### config.mk
export PLATFORM = asap7
export DESIGN_NAME = eviction_write_buffer
export DESIGN_NICKNAME = d
export VERILOG_FILES = /design/src/rtl/ewb_types.sv /design/src/rtl/ewb_entry.sv /design/src/rtl/eviction_write_buffer.sv
export SDC_FILE = /design/constraint.sdc
export NUM_CORES = 1
export LEC_CHECK = 0
export BUFFER_PORTS_ARGS = -buffer_cell BUFx2_ASAP7_75t_R
export CORE_AREA = 1.5 1.5 35.9 36.1
export CORNER = BC
export CTS_CLUSTER_SIZE = 14
export DETAILED_ROUTE_END_ITERATION = 16
export DIE_AREA = 0 0 37.4 37.6
export GPL_TIMING_DRIVEN = 0
export PLACE_DENSITY = 0.72
export SLEW_MARGIN = 15
export SYNTH_ARGS = -nofsm -noshare
export SYNTH_HDL_FRONTEND = slang
export SYNTH_HIERARCHICAL = 1
export SYNTH_MINIMUM_KEEP_SIZE = 0
export SYNTH_SLANG_ARGS = --single-unit
### constraint.sdc
# times in ps, capacitances in fF
create_clock -name clk -period 540 [get_ports clk]
set_clock_uncertainty 20 [all_clocks]
set_input_delay 108 -clock clk [delete_from_list [all_inputs] [get_ports clk]]
set_output_delay 108 -clock clk [all_outputs]
set_load 3 [all_outputs]
### src/rtl/ewb_types.sv
// Shared definitions for the eviction write buffer.
//   DEFAULT_LINE_BITS : default cache line width in bits
//   OFFSET_BITS       : byte-offset bits within a line (fixed at 5)
//   ewb_state_t       : controller states
package ewb_types;

    localparam int DEFAULT_LINE_BITS = 256;
    localparam int OFFSET_BITS       = 5;
    localparam int TAG_BITS          = 32 - OFFSET_BITS;

    typedef enum logic [1:0] {
        IDLE,
        RESP,
        MEM_READ,
        DRAIN
    } ewb_state_t;

endpackage

### src/rtl/ewb_entry.sv
// Storage for the single buffered line: valid flag, line-aligned address and
// line data, plus the hit comparator used by the controller.
// Ports:
//   clk, rst_n       : clock, asynchronous active-low reset
//   load             : capture load_line/load_data and mark the entry valid
//   clear            : invalidate the entry (drain finished)
//   load_line        : line number (address bits 31:5) to capture
//   load_data        : line data to capture
//   lookup_line      : line number of the current cache request
//   valid            : entry holds a line
//   buf_addr         : buffered line address, offset bits always zero
//   buf_data         : buffered line data
//   hit              : valid and lookup_line matches the buffered line
module ewb_entry
    import ewb_types::*;
#(
    parameter int LINE_BITS = DEFAULT_LINE_BITS
) (
    input  logic                 clk,
    input  logic                 rst_n,
    input  logic                 load,
    input  logic                 clear,
    input  logic [TAG_BITS-1:0]  load_line,
    input  logic [LINE_BITS-1:0] load_data,
    input  logic [TAG_BITS-1:0]  lookup_line,
    output logic                 valid,
    output logic [31:0]          buf_addr,
    output logic [LINE_BITS-1:0] buf_data,
    output logic                 hit
);

    logic [TAG_BITS-1:0] line_q;

    always_ff @(posedge clk or negedge rst_n) begin
        if (!rst_n) begin
            valid    <= 1'b0;
            line_q   <= '0;
            buf_data <= '0;
        end else if (load) begin
            valid    <= 1'b1;
            line_q   <= load_line;
            buf_data <= load_data;
        end else if (clear) begin
            valid    <= 1'b0;
        end
    end

    // Only the line number is stored; the offset is zero by construction.
    assign buf_addr = {line_q, {OFFSET_BITS{1'b0}}};
    assign hit      = valid && (lookup_line == line_q);

endmodule

### src/rtl/eviction_write_buffer.sv
// Single-entry eviction write buffer between the L1 memory port and physical
// memory. A dirty-line writeback is absorbed in one handshake; the line is
// written to memory once the bus has been idle for IDLE_CYCLES cycles, or
// earlier if a second writeback needs the entry. Reads that hit the buffered
// line are answered from the buffer.
// Ports:
//   clk, rst_n                     : clock, asynchronous active-low reset
//   cache_read/cache_write         : cache requests, held until cache_resp
//   cache_addr, cache_wdata        : request address / writeback line
//   cache_rdata, cache_resp        : registered read data, one-cycle ack
//   pmem_read/pmem_write           : memory requests, held until pmem_resp
//   pmem_addr, pmem_wdata          : registered line address / write line
//   pmem_rdata, pmem_resp          : memory read data / completion
module eviction_write_buffer
    import ewb_types::*;
#(
    parameter int LINE_BITS   = DEFAULT_LINE_BITS,
    parameter int IDLE_CYCLES = 2
) (
    input  logic                 clk,
    input  logic                 rst_n,
    input  logic                 cache_read,
    input  logic                 cache_write,
    input  logic [31:0]          cache_addr,
    input  logic [LINE_BITS-1:0] cache_wdata,
    output logic [LINE_BITS-1:0] cache_rdata,
    output logic                 cache_resp,
    output logic                 pmem_read,
    output logic                 pmem_write,
    output logic [31:0]          pmem_addr,
    output logic [LINE_BITS-1:0] pmem_wdata,
    input  logic [LINE_BITS-1:0] pmem_rdata,
    input  logic                 pmem_resp
);

    localparam logic [3:0] IDLE_LIMIT = 4'(IDLE_CYCLES);

    ewb_state_t state, next_state;
    logic [3:0] idle_cnt;

    logic                 valid;
    logic [31:0]          buf_addr;
    logic [LINE_BITS-1:0] buf_data;
    logic                 hit;

    logic entry_load;
    logic entry_clear;
    logic rdata_from_buf;
    logic rdata_from_mem;
    logic load_miss_addr;
    logic load_drain;

    logic [TAG_BITS-1:0] req_line;

    // Offset bits of the request address never matter to a line buffer.
    logic unused_offset;
    assign unused_offset = ^cache_addr[OFFSET_BITS-1:0];

    assign req_line = cache_addr[31:OFFSET_BITS];

    ewb_entry #(
        .LINE_BITS (LINE_BITS)
    ) u_entry (
        .clk         (clk),
        .rst_n       (rst_n),
        .load        (entry_load),
        .clear       (entry_clear),
        .load_line   (req_line),
        .load_data   (cache_wdata),
        .lookup_line (req_line),
        .valid       (valid),
        .buf_addr    (buf_addr),
        .buf_data    (buf_data),
        .hit         (hit)
    );

    always_ff @(posedge clk or negedge rst_n) begin
        if (!rst_n) begin
            state <= IDLE;
        end else begin
            state <= next_state;
        end
    end

    // A read takes priority over a write, which also makes a simultaneous
    // read+write behave as a read. A write that finds the entry full starts
    // a drain; it is accepted later from IDLE once the entry is free.
    always_comb begin
        next_state     = state;
        entry_load     = 1'b0;
        entry_clear    = 1'b0;
        rdata_from_buf = 1'b0;
        rdata_from_mem = 1'b0;
        load_miss_addr = 1'b0;
        load_drain     = 1'b0;
        case (state)
            IDLE: begin
                if (cache_read) begin
                    if (hit) begin
                        rdata_from_buf = 1'b1;
                        next_state     = RESP;
                    end else begin
                        load_miss_addr = 1'b1;
                        next_state     = MEM_READ;
                    end
                end else if (cache_write) begin
                    if (!valid) begin
                        entry_load = 1'b1;
                        next_state = RESP;
                    end else begin
                        load_drain = 1'b1;
                        next_state = DRAIN;
                    end
                end else if (valid && idle_cnt == IDLE_LIMIT) begin
                    load_drain = 1'b1;
                    next_state = DRAIN;
                end
            end
            RESP: begin
                next_state = IDLE;
            end
            MEM_READ: begin
                if (pmem_resp) begin
                    rdata_from_mem = 1'b1;
                    next_state     = RESP;
                end
            end
            DRAIN: begin
                if (pmem_resp) begin
                    entry_clear = 1'b1;
                    next_state  = IDLE;
                end
            end
            default: begin
                next_state = IDLE;
            end
        endcase
    end

    // Counts consecutive quiet IDLE cycles while a line is buffered.
    always_ff @(posedge clk or negedge rst_n) begin
        if (!rst_n) begin
            idle_cnt <= '0;
        end else if (state != IDLE || cache_read || cache_write || !valid) begin
            idle_cnt <= '0;
        end else if (idle_cnt != IDLE_LIMIT) begin
            idle_cnt <= idle_cnt + 4'd1;
        end
    end

    // Memory-side address/data are only loaded from IDLE, so they stay
    // stable for the whole of MEM_READ or DRAIN.
    always_ff @(posedge clk or negedge rst_n) begin
        if (!rst_n) begin
            cache_rdata <= '0;
            pmem_addr   <= '0;
            pmem_wdata  <= '0;
        end else begin
            if (rdata_from_buf) begin
                cache_rdata <= buf_data;
            end else if (rdata_from_mem) begin
                cache_rdata <= pmem_rdata;
            end
            if (load_miss_addr) begin
                pmem_addr <= {req_line, {OFFSET_BITS{1'b0}}};
            end else if (load_drain) begin
                pmem_addr  <= buf_addr;
                pmem_wdata <= buf_data;
            end
        end
    end

    assign cache_resp = (state == RESP);
    assign pmem_read  = (state == MEM_READ);
    assign pmem_write = (state == DRAIN);

endmodule

==> results of run 1 <==
[worst max path at each step]
stage	startpoint	to	slack, ps	depth (start not counted)
after floorplan	cache_addr[22]	cache_rdata[119]	202	9
after global placement	rst_n	cache_rdata[15]	-735	1
after detailed placement	cache_addr[22]	cache_rdata[87]	139	10
after CTS	state[0]	cache_resp	197	3
after global routing	state[0]	cache_resp	194	3
final	u_entry/line_q[17]	cache_rdata[20]	202	10
[flip-flops by register name (all words and copies together), names as in the netlist]
register          flops
idle_cnt              4
cache_rdata         256
pmem_addr            32
u_entry/buf_data    256
u_entry/valid         1
state                 2
u_entry/line_q       27
pmem_wdata          256
[kinds of logic (layout without fill, tap and decap cells)]
kind of cell           Yosys count  in the layout  synth area share
buffers and inverters         1088           2262             0.105
AO/OA/AOI/OAI                  991            991             0.193
flip-flops                     834            834             0.579
AND/OR/NAND/NOR                729            729             0.118
XOR/XNOR                        15             15           0.00441
other                            3            839          0.000240
[cells in the final DEF, fill, tap and decap left out, types with 2 or more instances in the layout]
cell            n
NOR2x1        148
OA22x2        117
NAND2x1         6
CKINVDCx12      3
OA211x2         5
AO32x1         28
XOR2x2         15
BUFx12f        11
AND2x2        291
TIELOx1         5
AND3x1        267
BUFx16f        69
AND4x1          7
BUFx6f          5
DFFASRHQNx1   834
AO21x1        572
AOI22x1         4
BUFx8          10
BUFx2        1313
OR2x2           2
BUFx3           9
AOI21x1         2
TIEHIx1       834
AO221x1       142
OAI21x1         2
INVx1         839
OA21x2        116
OR3x1           2
[worst reg2reg max path: stages (launching register included)]
cell	delay [ps]
DFFASRHQNx1	45
XOR2x2	29
AND4x1	27
AND5x2	25
AND4x2	30
AO32x1	23
BUFx3	19
BUFx12f	18
BUFx12f	50
NOR2x1	21
AO221x1	23
[synth_stat cells (all sizes together), types with 8 or more instances]
| cell | number |
|---|---|
| AND2 | 291 |
| AND3 | 268 |
| AND4 | 8 |
| AO21 | 572 |
| AO221 | 142 |
| AO32 | 28 |
| BUF | 249 |
| DFFASRHQN | 834 |
| INV | 839 |
| NOR2 | 148 |
| OA21 | 116 |
| OA22 | 117 |
| XOR2 | 15 |
[cell type report]
class,count,area (um2)
tie cells,839,36.7
plain buffers,249,20.7
well taps,318,9.27
fillers,6187,481
clock buffers,70,21.1
repair buffers,1099,82.6
clock inverters,5,1.39
flip-flops and latches,834,316
inverters,839,36.7
multi-input cells,1735,172
[metrics by stage]
stage / instances / utilization / setup TNS, ps / power [mW]
final: 5988 / 0.591 / 0 / 11.3
after CTS: 5988 / 0.591 / 0 / 11.3
after global placement: 5904 / 0.570 / -529707 / 9.37
after detailed placement: 5913 / 0.572 / 0 / 9.31
after global routing: 5988 / 0.591 / 0 / 11.6
after floorplan: 4496 / - / 0 / 7.61
[per-layer routing]
layer,up-vias,share of wire,global-route usage
M1,14800,-,-
M2,23900,0.28,0.331
M3,4778,0.44,0.297
M4,941,0.19,0.0954
M5,14,0.090,0.0813
M6,2,0.00025,0
M7,-,0,0
[power breakdown]
| part | switching, mW | internal, mW | total (mW) | leakage (nW) |
|---|---|---|---|---|
| registers | 0.456 | 3.86 | 4.31 | 94.3 |
| logic | 2.89 | 2.12 | 5.00 | 204 |
| clock network | 0.898 | 1.12 | 2.02 | 22.1 |
==> flow_summary.yaml, run 1 <==
detailed_routing:
  via_count: 44400
  remaining_drc_errors: 0
  wirelength_m2_mm: 5.57
  drt-initial-drc-count: 1657
  ant_nets: 0
  route.m3.wl_mm: 8.60
  vias_per_cell: 7.42
  wirelength_mm: 19.7
  routed-wl-m4_mm: 3.77
  firstDrtPassIters: 5
  wl_per_cell_um: 3.29
timing:
  period_share: 0.627
  hold_violations: 0
  rsz0062_at_grt: "no"
  fmax_mhz: 2960
  maxSlewViolCount: 0
  setup_viol: 0
  hold_ws_ps: 7.86
  relSlewSlack: 0.257
  worst_pin_slew_ps: 238
  fin_crit_ps: 338
  setup_slack_ps: 202
grt:
  grt_overflow_total: 0
  grt_pass1_wl_mm: 26.6
  grt_max_degree: 108
  grt_usage: 0.161
  grt_pass1_vias: 38200
placement:
  dpl-instance-area_um2: 674
  routabilityCongestion: 0.669
  place_ws_ps: 139
  dpl.hpwl_mm: 15.8
  port_buffers: 1090
floorplanning:
  fp.dieH_um: 37.6
  fp.dieW_um: 37.4
  start_util: 0.463
  coreArea_um2: 1180
  ios: 1096
  num_rows: 127
  dieArea_um2: 1410
synthesis:
  synth_seq_area_share: 0.579
  synth_area_leader_cell: "DFFASRHQNx1"
  synth_seq_cells: 834
  async_flop_share: 1.00
  ys_types: 34
  syn_area_um2: 546
  synth_area_per_cell_um2: 0.149
  synth_area_leaders: "DFFASRHQNx1 (58%), AO21x1 (9.2%), INVx1 (6.7%), AND2x2 (4.7%), AND3x1 (4.3%)"
  synth_ff_type: "DFFASRHQNx1"
  yosys_warnings: 33
  syn_inst: 3660
  synth.top_cell.area_share: 0.579
setup_path:
  rr_worst_depth: 10
  cp_slowest_cell: "DFFASRHQNx1"
  path_cells: "XOR2x2, AND4x1, AND5x2, AND4x2, AO32x1, BUFx3, BUFx12f, BUFx12f, NOR2x1, AO221x1"
  worstPathMaxFanout: 10
  critical_path_arrival_ps: 388
  max_stage_delay_ps: 45
  required_ps: 590
  path_class: "register to register"
  start_kind: "register"
  critical_path.top_delay_family: "simple AND/OR/NAND/NOR gates"
  reg2reg_to: "cache_rdata[20]"
  end_kind: "register"
  cpMostUsedCell: "BUFx12f"
  r2r_slack_ps: 202
  reg2reg_from: "u_entry/line_q[17]"
  crit_buf_inv: 3
power_and_ir_drop:
  power_leakage_nw: 321
  power.density_nw_per_um2: 16300
  ir_drop_mv: 5.15
run_status:
  status: "complete, no violations"
clock_network:
  clockBufferDepth: 3
  cts_buffers: 69
  cts.sinks: 834
  h-tree-depth: 3
  cts_tree: "built"
  clk_latency_ps: 81
  cts_root_buf: "BUFx8"
  postCtsHoldBufs: 0
  ctsResizeCount: 0
  cts_setup_buffers: 0
  path_clk_slew_ps: 10
final_layout:
  antenna-diode-count: 0
  fin_area_um2: 697
  syn_to_final_growth_pct: 27.7
  drive_gt1_frac: 0.349
  finalNetCount: 6215
hold_path:
  hold_path_class: "primary input to asynchronous set/reset pin"
job:
  maxCapViolCount: 0
No activity file was read; power rests on OpenSTA's default activity.
==> run 2, diff against run 1 <==
--- a/config.mk
+++ b/config.mk
@@ -5,14 +5,15 @@
 export SDC_FILE = /design/constraint.sdc
 export NUM_CORES = 1
 export LEC_CHECK = 0
+export ABC_AREA = 1
 export BUFFER_PORTS_ARGS = -buffer_cell BUFx2_ASAP7_75t_R
-export CORE_AREA = 1.5 1.5 35.9 36.1
+export CORE_MARGIN = 1.5
+export CORE_UTILIZATION = 50
 export CORNER = BC
 export CTS_CLUSTER_SIZE = 14
 export DETAILED_ROUTE_END_ITERATION = 16
-export DIE_AREA = 0 0 37.4 37.6
 export GPL_TIMING_DRIVEN = 0
-export PLACE_DENSITY = 0.72
+export PLACE_DENSITY = 0.79
 export SLEW_MARGIN = 15
 export SYNTH_ARGS = -nofsm -noshare
 export SYNTH_HDL_FRONTEND = slang
==> constraint.sdc (replaced) <==
# times in ps, capacitances in fF
create_clock -name clk -period 279 [get_ports clk]
set_clock_uncertainty 20 [all_clocks]
set_input_delay 55.8 -clock clk [delete_from_list [all_inputs] [get_ports clk]]
set_output_delay 55.8 -clock clk [all_outputs]
set_load 3 [all_outputs]
==> run 2 against run 1 <==
Compared with the run above:
- the run now ends with max-slew violations, negative setup slack unresolved
- combinational power rose to 2.6 times the previous value
- worst hold slack got worse by 4.5 ps
- count of clock-buffer cells in the layout did not move
- critical endpoint is now cache_rdata[200]
==> flow_summary.yaml, run 2 <==
setup_path:
  cpMostUsedCell: "BUFx2"
  crit_buf_inv: 7
  start_kind: "primary input"
  critical_path_arrival_ps: 382
  end_kind: "asynchronous set/reset pin"
  critical_path.top_delay_family: "buffers and inverters"
  path_cells: "BUFx2, BUFx2, BUFx2, BUFx8, BUFx16f, BUFx16f, BUFx24"
  path_class: "primary input to asynchronous set/reset pin"
  worstPathMaxFanout: 88
  cp_slowest_cell: "BUFx24"
  max_stage_delay_ps: 51
  required_ps: 351
synthesis:
  synth_area_leaders: "DFFASRHQNx1 (55%), INVx1 (8.2%), NOR2x1 (7.0%), AOI22x1 (6.5%), OAI21x1 (5.5%)"
  synth_ff_type: "DFFASRHQNx1"
  async_flop_share: 1.00
  synth_area_per_cell_um2: 0.145
  synth_area_leader_cell: "DFFASRHQNx1"
  synth_seq_cells: 834
  syn_inst: 3954
  synthTopCellsByCount: "INVx1 (1070), DFFASRHQNx1 (834), NOR2x1 (457)"
  ys_types: 29
  synth.top_cell.area_share: 0.551
  yosys_warnings: 33
  synth_most_common_cell: "INVx1"
  synth_seq_area_share: 0.551
  syn_area_um2: 574
final_layout:
  mostFrequentLayoutCell: "BUFx2"
  layout_common_cells: "BUFx2 (2763), INVx1 (1070), DFFASRHQNx1 (834), TIEHIx1 (834), NOR2x1 (456)"
  drive_gt1_frac: 0.421
  antenna-diode-count: 0
  reg.largest.list: "cache_rdata x256, pmem_wdata x256, u_entry/buf_data x256"
  syn_to_final_growth_pct: 48.7
  finalNetCount: 8148
  final_util: 0.754
  stdcell_count: 7914
  num-fill-cells: 4135
power_and_ir_drop:
  power_leakage_nw: 422
  p_total_mw: 26.3
  power.density_nw_per_um2: 30800
  ir_drop_mv: 10.6
clock_network:
  cts_tree: "built"
  path_clk_slew_ps: 12
  cts_root_buf: "BUFx8"
  clockBufferDepth: 3
  clk_latency_ps: 79
  h-tree-depth: 3
  cts.sinks: 834
  cts_buffers: 69
timing:
  setup_viol: 639
  fin_crit_ps: 310
  rsz0062_at_grt: "yes"
  hold_violations: 0
  fmax_mhz: 3230
  relSlewSlack: -0.331
  worst_pin_slew_ps: 426
  period_share: 1.11
  maxSlewViolCount: 94
  hold_ws_ps: 3.39
  setup_slack_ps: -30.7
detailed_routing:
  vias_per_cell: 7.02
  firstDrtPassIters: 4
  drt-initial-drc-count: 1392
  via_count: 55600
  ant_nets: 0
  routed-wl-m4_mm: 4.12
  remaining_drc_errors: 0
  route.m3.wl_mm: 11.1
  wirelength_mm: 22.8
  wl_per_cell_um: 2.88
  wirelength_m2_mm: 5.72
floorplanning:
  num_rows: 124
  fp.dieH_um: 36.9
  start_util: 0.507
  fp.dieW_um: 36.9
  coreArea_um2: 1130
  dieArea_um2: 1360
  ios: 1096
grt:
  grt_overflow_total: 0
  grt_max_degree: 109
  grt_pass1_vias: 47400
  grt_pass1_wl_mm: 29.2
  grt_usage: 0.177
job:
  maxCapViolCount: 0
run_status:
  status: "complete, but fails checks"
  violations: "max-slew violations, negative setup slack"
placement:
  place_ws_ps: -56.6
  port_buffers: 1089
  routabilityCongestion: 0.618
  dpl.hpwl_mm: 14.8
  dp_cells: 6199
hold_path:
  hold_path_class: "primary input to register"
-- run 2: cell count changes after synthesis, sizes merged, moves of 232 or more --
| cell | previous run | this run |
|---|---|---|
| AND2 | 291 | 32 |
| AND3 | 268 | 4 |
| AO21 | 572 | 285 |
| AOI22 | 4 | 257 |
| INV | 839 | 1071 |
| NOR2 | 148 | 458 |
| OAI21 | 2 | 271 |
-- run 2: final timing paths --
kind / startpoint / end / slack, ps / cells past startpoint
max: rst_n / cache_rdata[200] / -31 / 7
min: pmem_rdata[71] / cache_rdata[71] / 3 / 6
max reg2reg: u_entry/line_q[25] / cache_rdata[102] / -27 / 14
min reg2reg: cache_rdata[14] / cache_rdata[14] / 18 / 1
max in group clk: u_entry/line_q[25] / cache_rdata[102] / -27 / 14
min in group asynchronous: rst_n / cache_rdata[85] / 9 / 5
-- run 2: metal layers --
metal	GRT usage	share of wire	up-vias
M1	-	-	18400
M2	0.356	0.25	29100
M3	0.358	0.49	6753
M4	0.0835	0.18	1286
M5	0.0760	0.080	28
M6	0	0.00066	6
M7	0	0.00057	-
-- run 2: per-stage QoR --
| step | cell area, um2 | setup TNS (ps) |
|---|---|---|
| 2_1_floorplan | 610 | 0 |
| 3_3_place_gp | 699 | -716020 |
| 3_5_place_dp | 702 | -12803 |
| 4_1_cts | 823 | -4653 |
| 5_1_grt | 853 | -9145 |
| 6_report | 853 | -8744 |
-- run 2: tightest hold or removal path: stages --
cell and delay, ps:
BUFx2 12, BUFx2 13, BUFx2 12, INVx1 6
AOI22x1 6, OA21x2 11
-- run 2: logic make-up (layout without fill, tap and decap cells) --
family                 count (synthesis)  count (layout)  synth area share
AND/OR/NAND/NOR                      711             711             0.110
buffers and inverters               1291            4104             0.116
other                                  3             839          0.000229
flip-flops                           834             834             0.551
AO/OA/AOI/OAI                       1105            1105             0.221
XOR/XNOR                              10              10           0.00280
-- run 2: final cells by class --
type	count	area, um2	share of cell area
inverters	1071	46.9	0.0549
multi-input cells	1826	191	0.224
flip-flops and latches	834	316	0.371
clock inverters	5	1.39	0.00162
tie cells	839	36.7	0.0430
plain buffers	216	24.5	0.0287
well taps	311	9.07	0.0106
repair buffers	2742	206	0.242
clock buffers	70	21.1	0.0248
-- run 2: timing repair --
item / 4_1_cts / 5_1_grt
hold endpoints to repair: 786 / 246
gates cloned: 5 / 12
setup buffers: 25 / 28
pin swaps: 8 / 13
setup endpoints to repair: 316 / 845
resized for setup: 116 / 84
hold buffers: 1261 / 315
-- run 2: report_power, final --
group	switching, mW	internal (mW)	total, mW
Sequential	1.63	7.94	9.57
Combinational	7.24	5.54	12.8
Clock	1.76	2.17	3.93
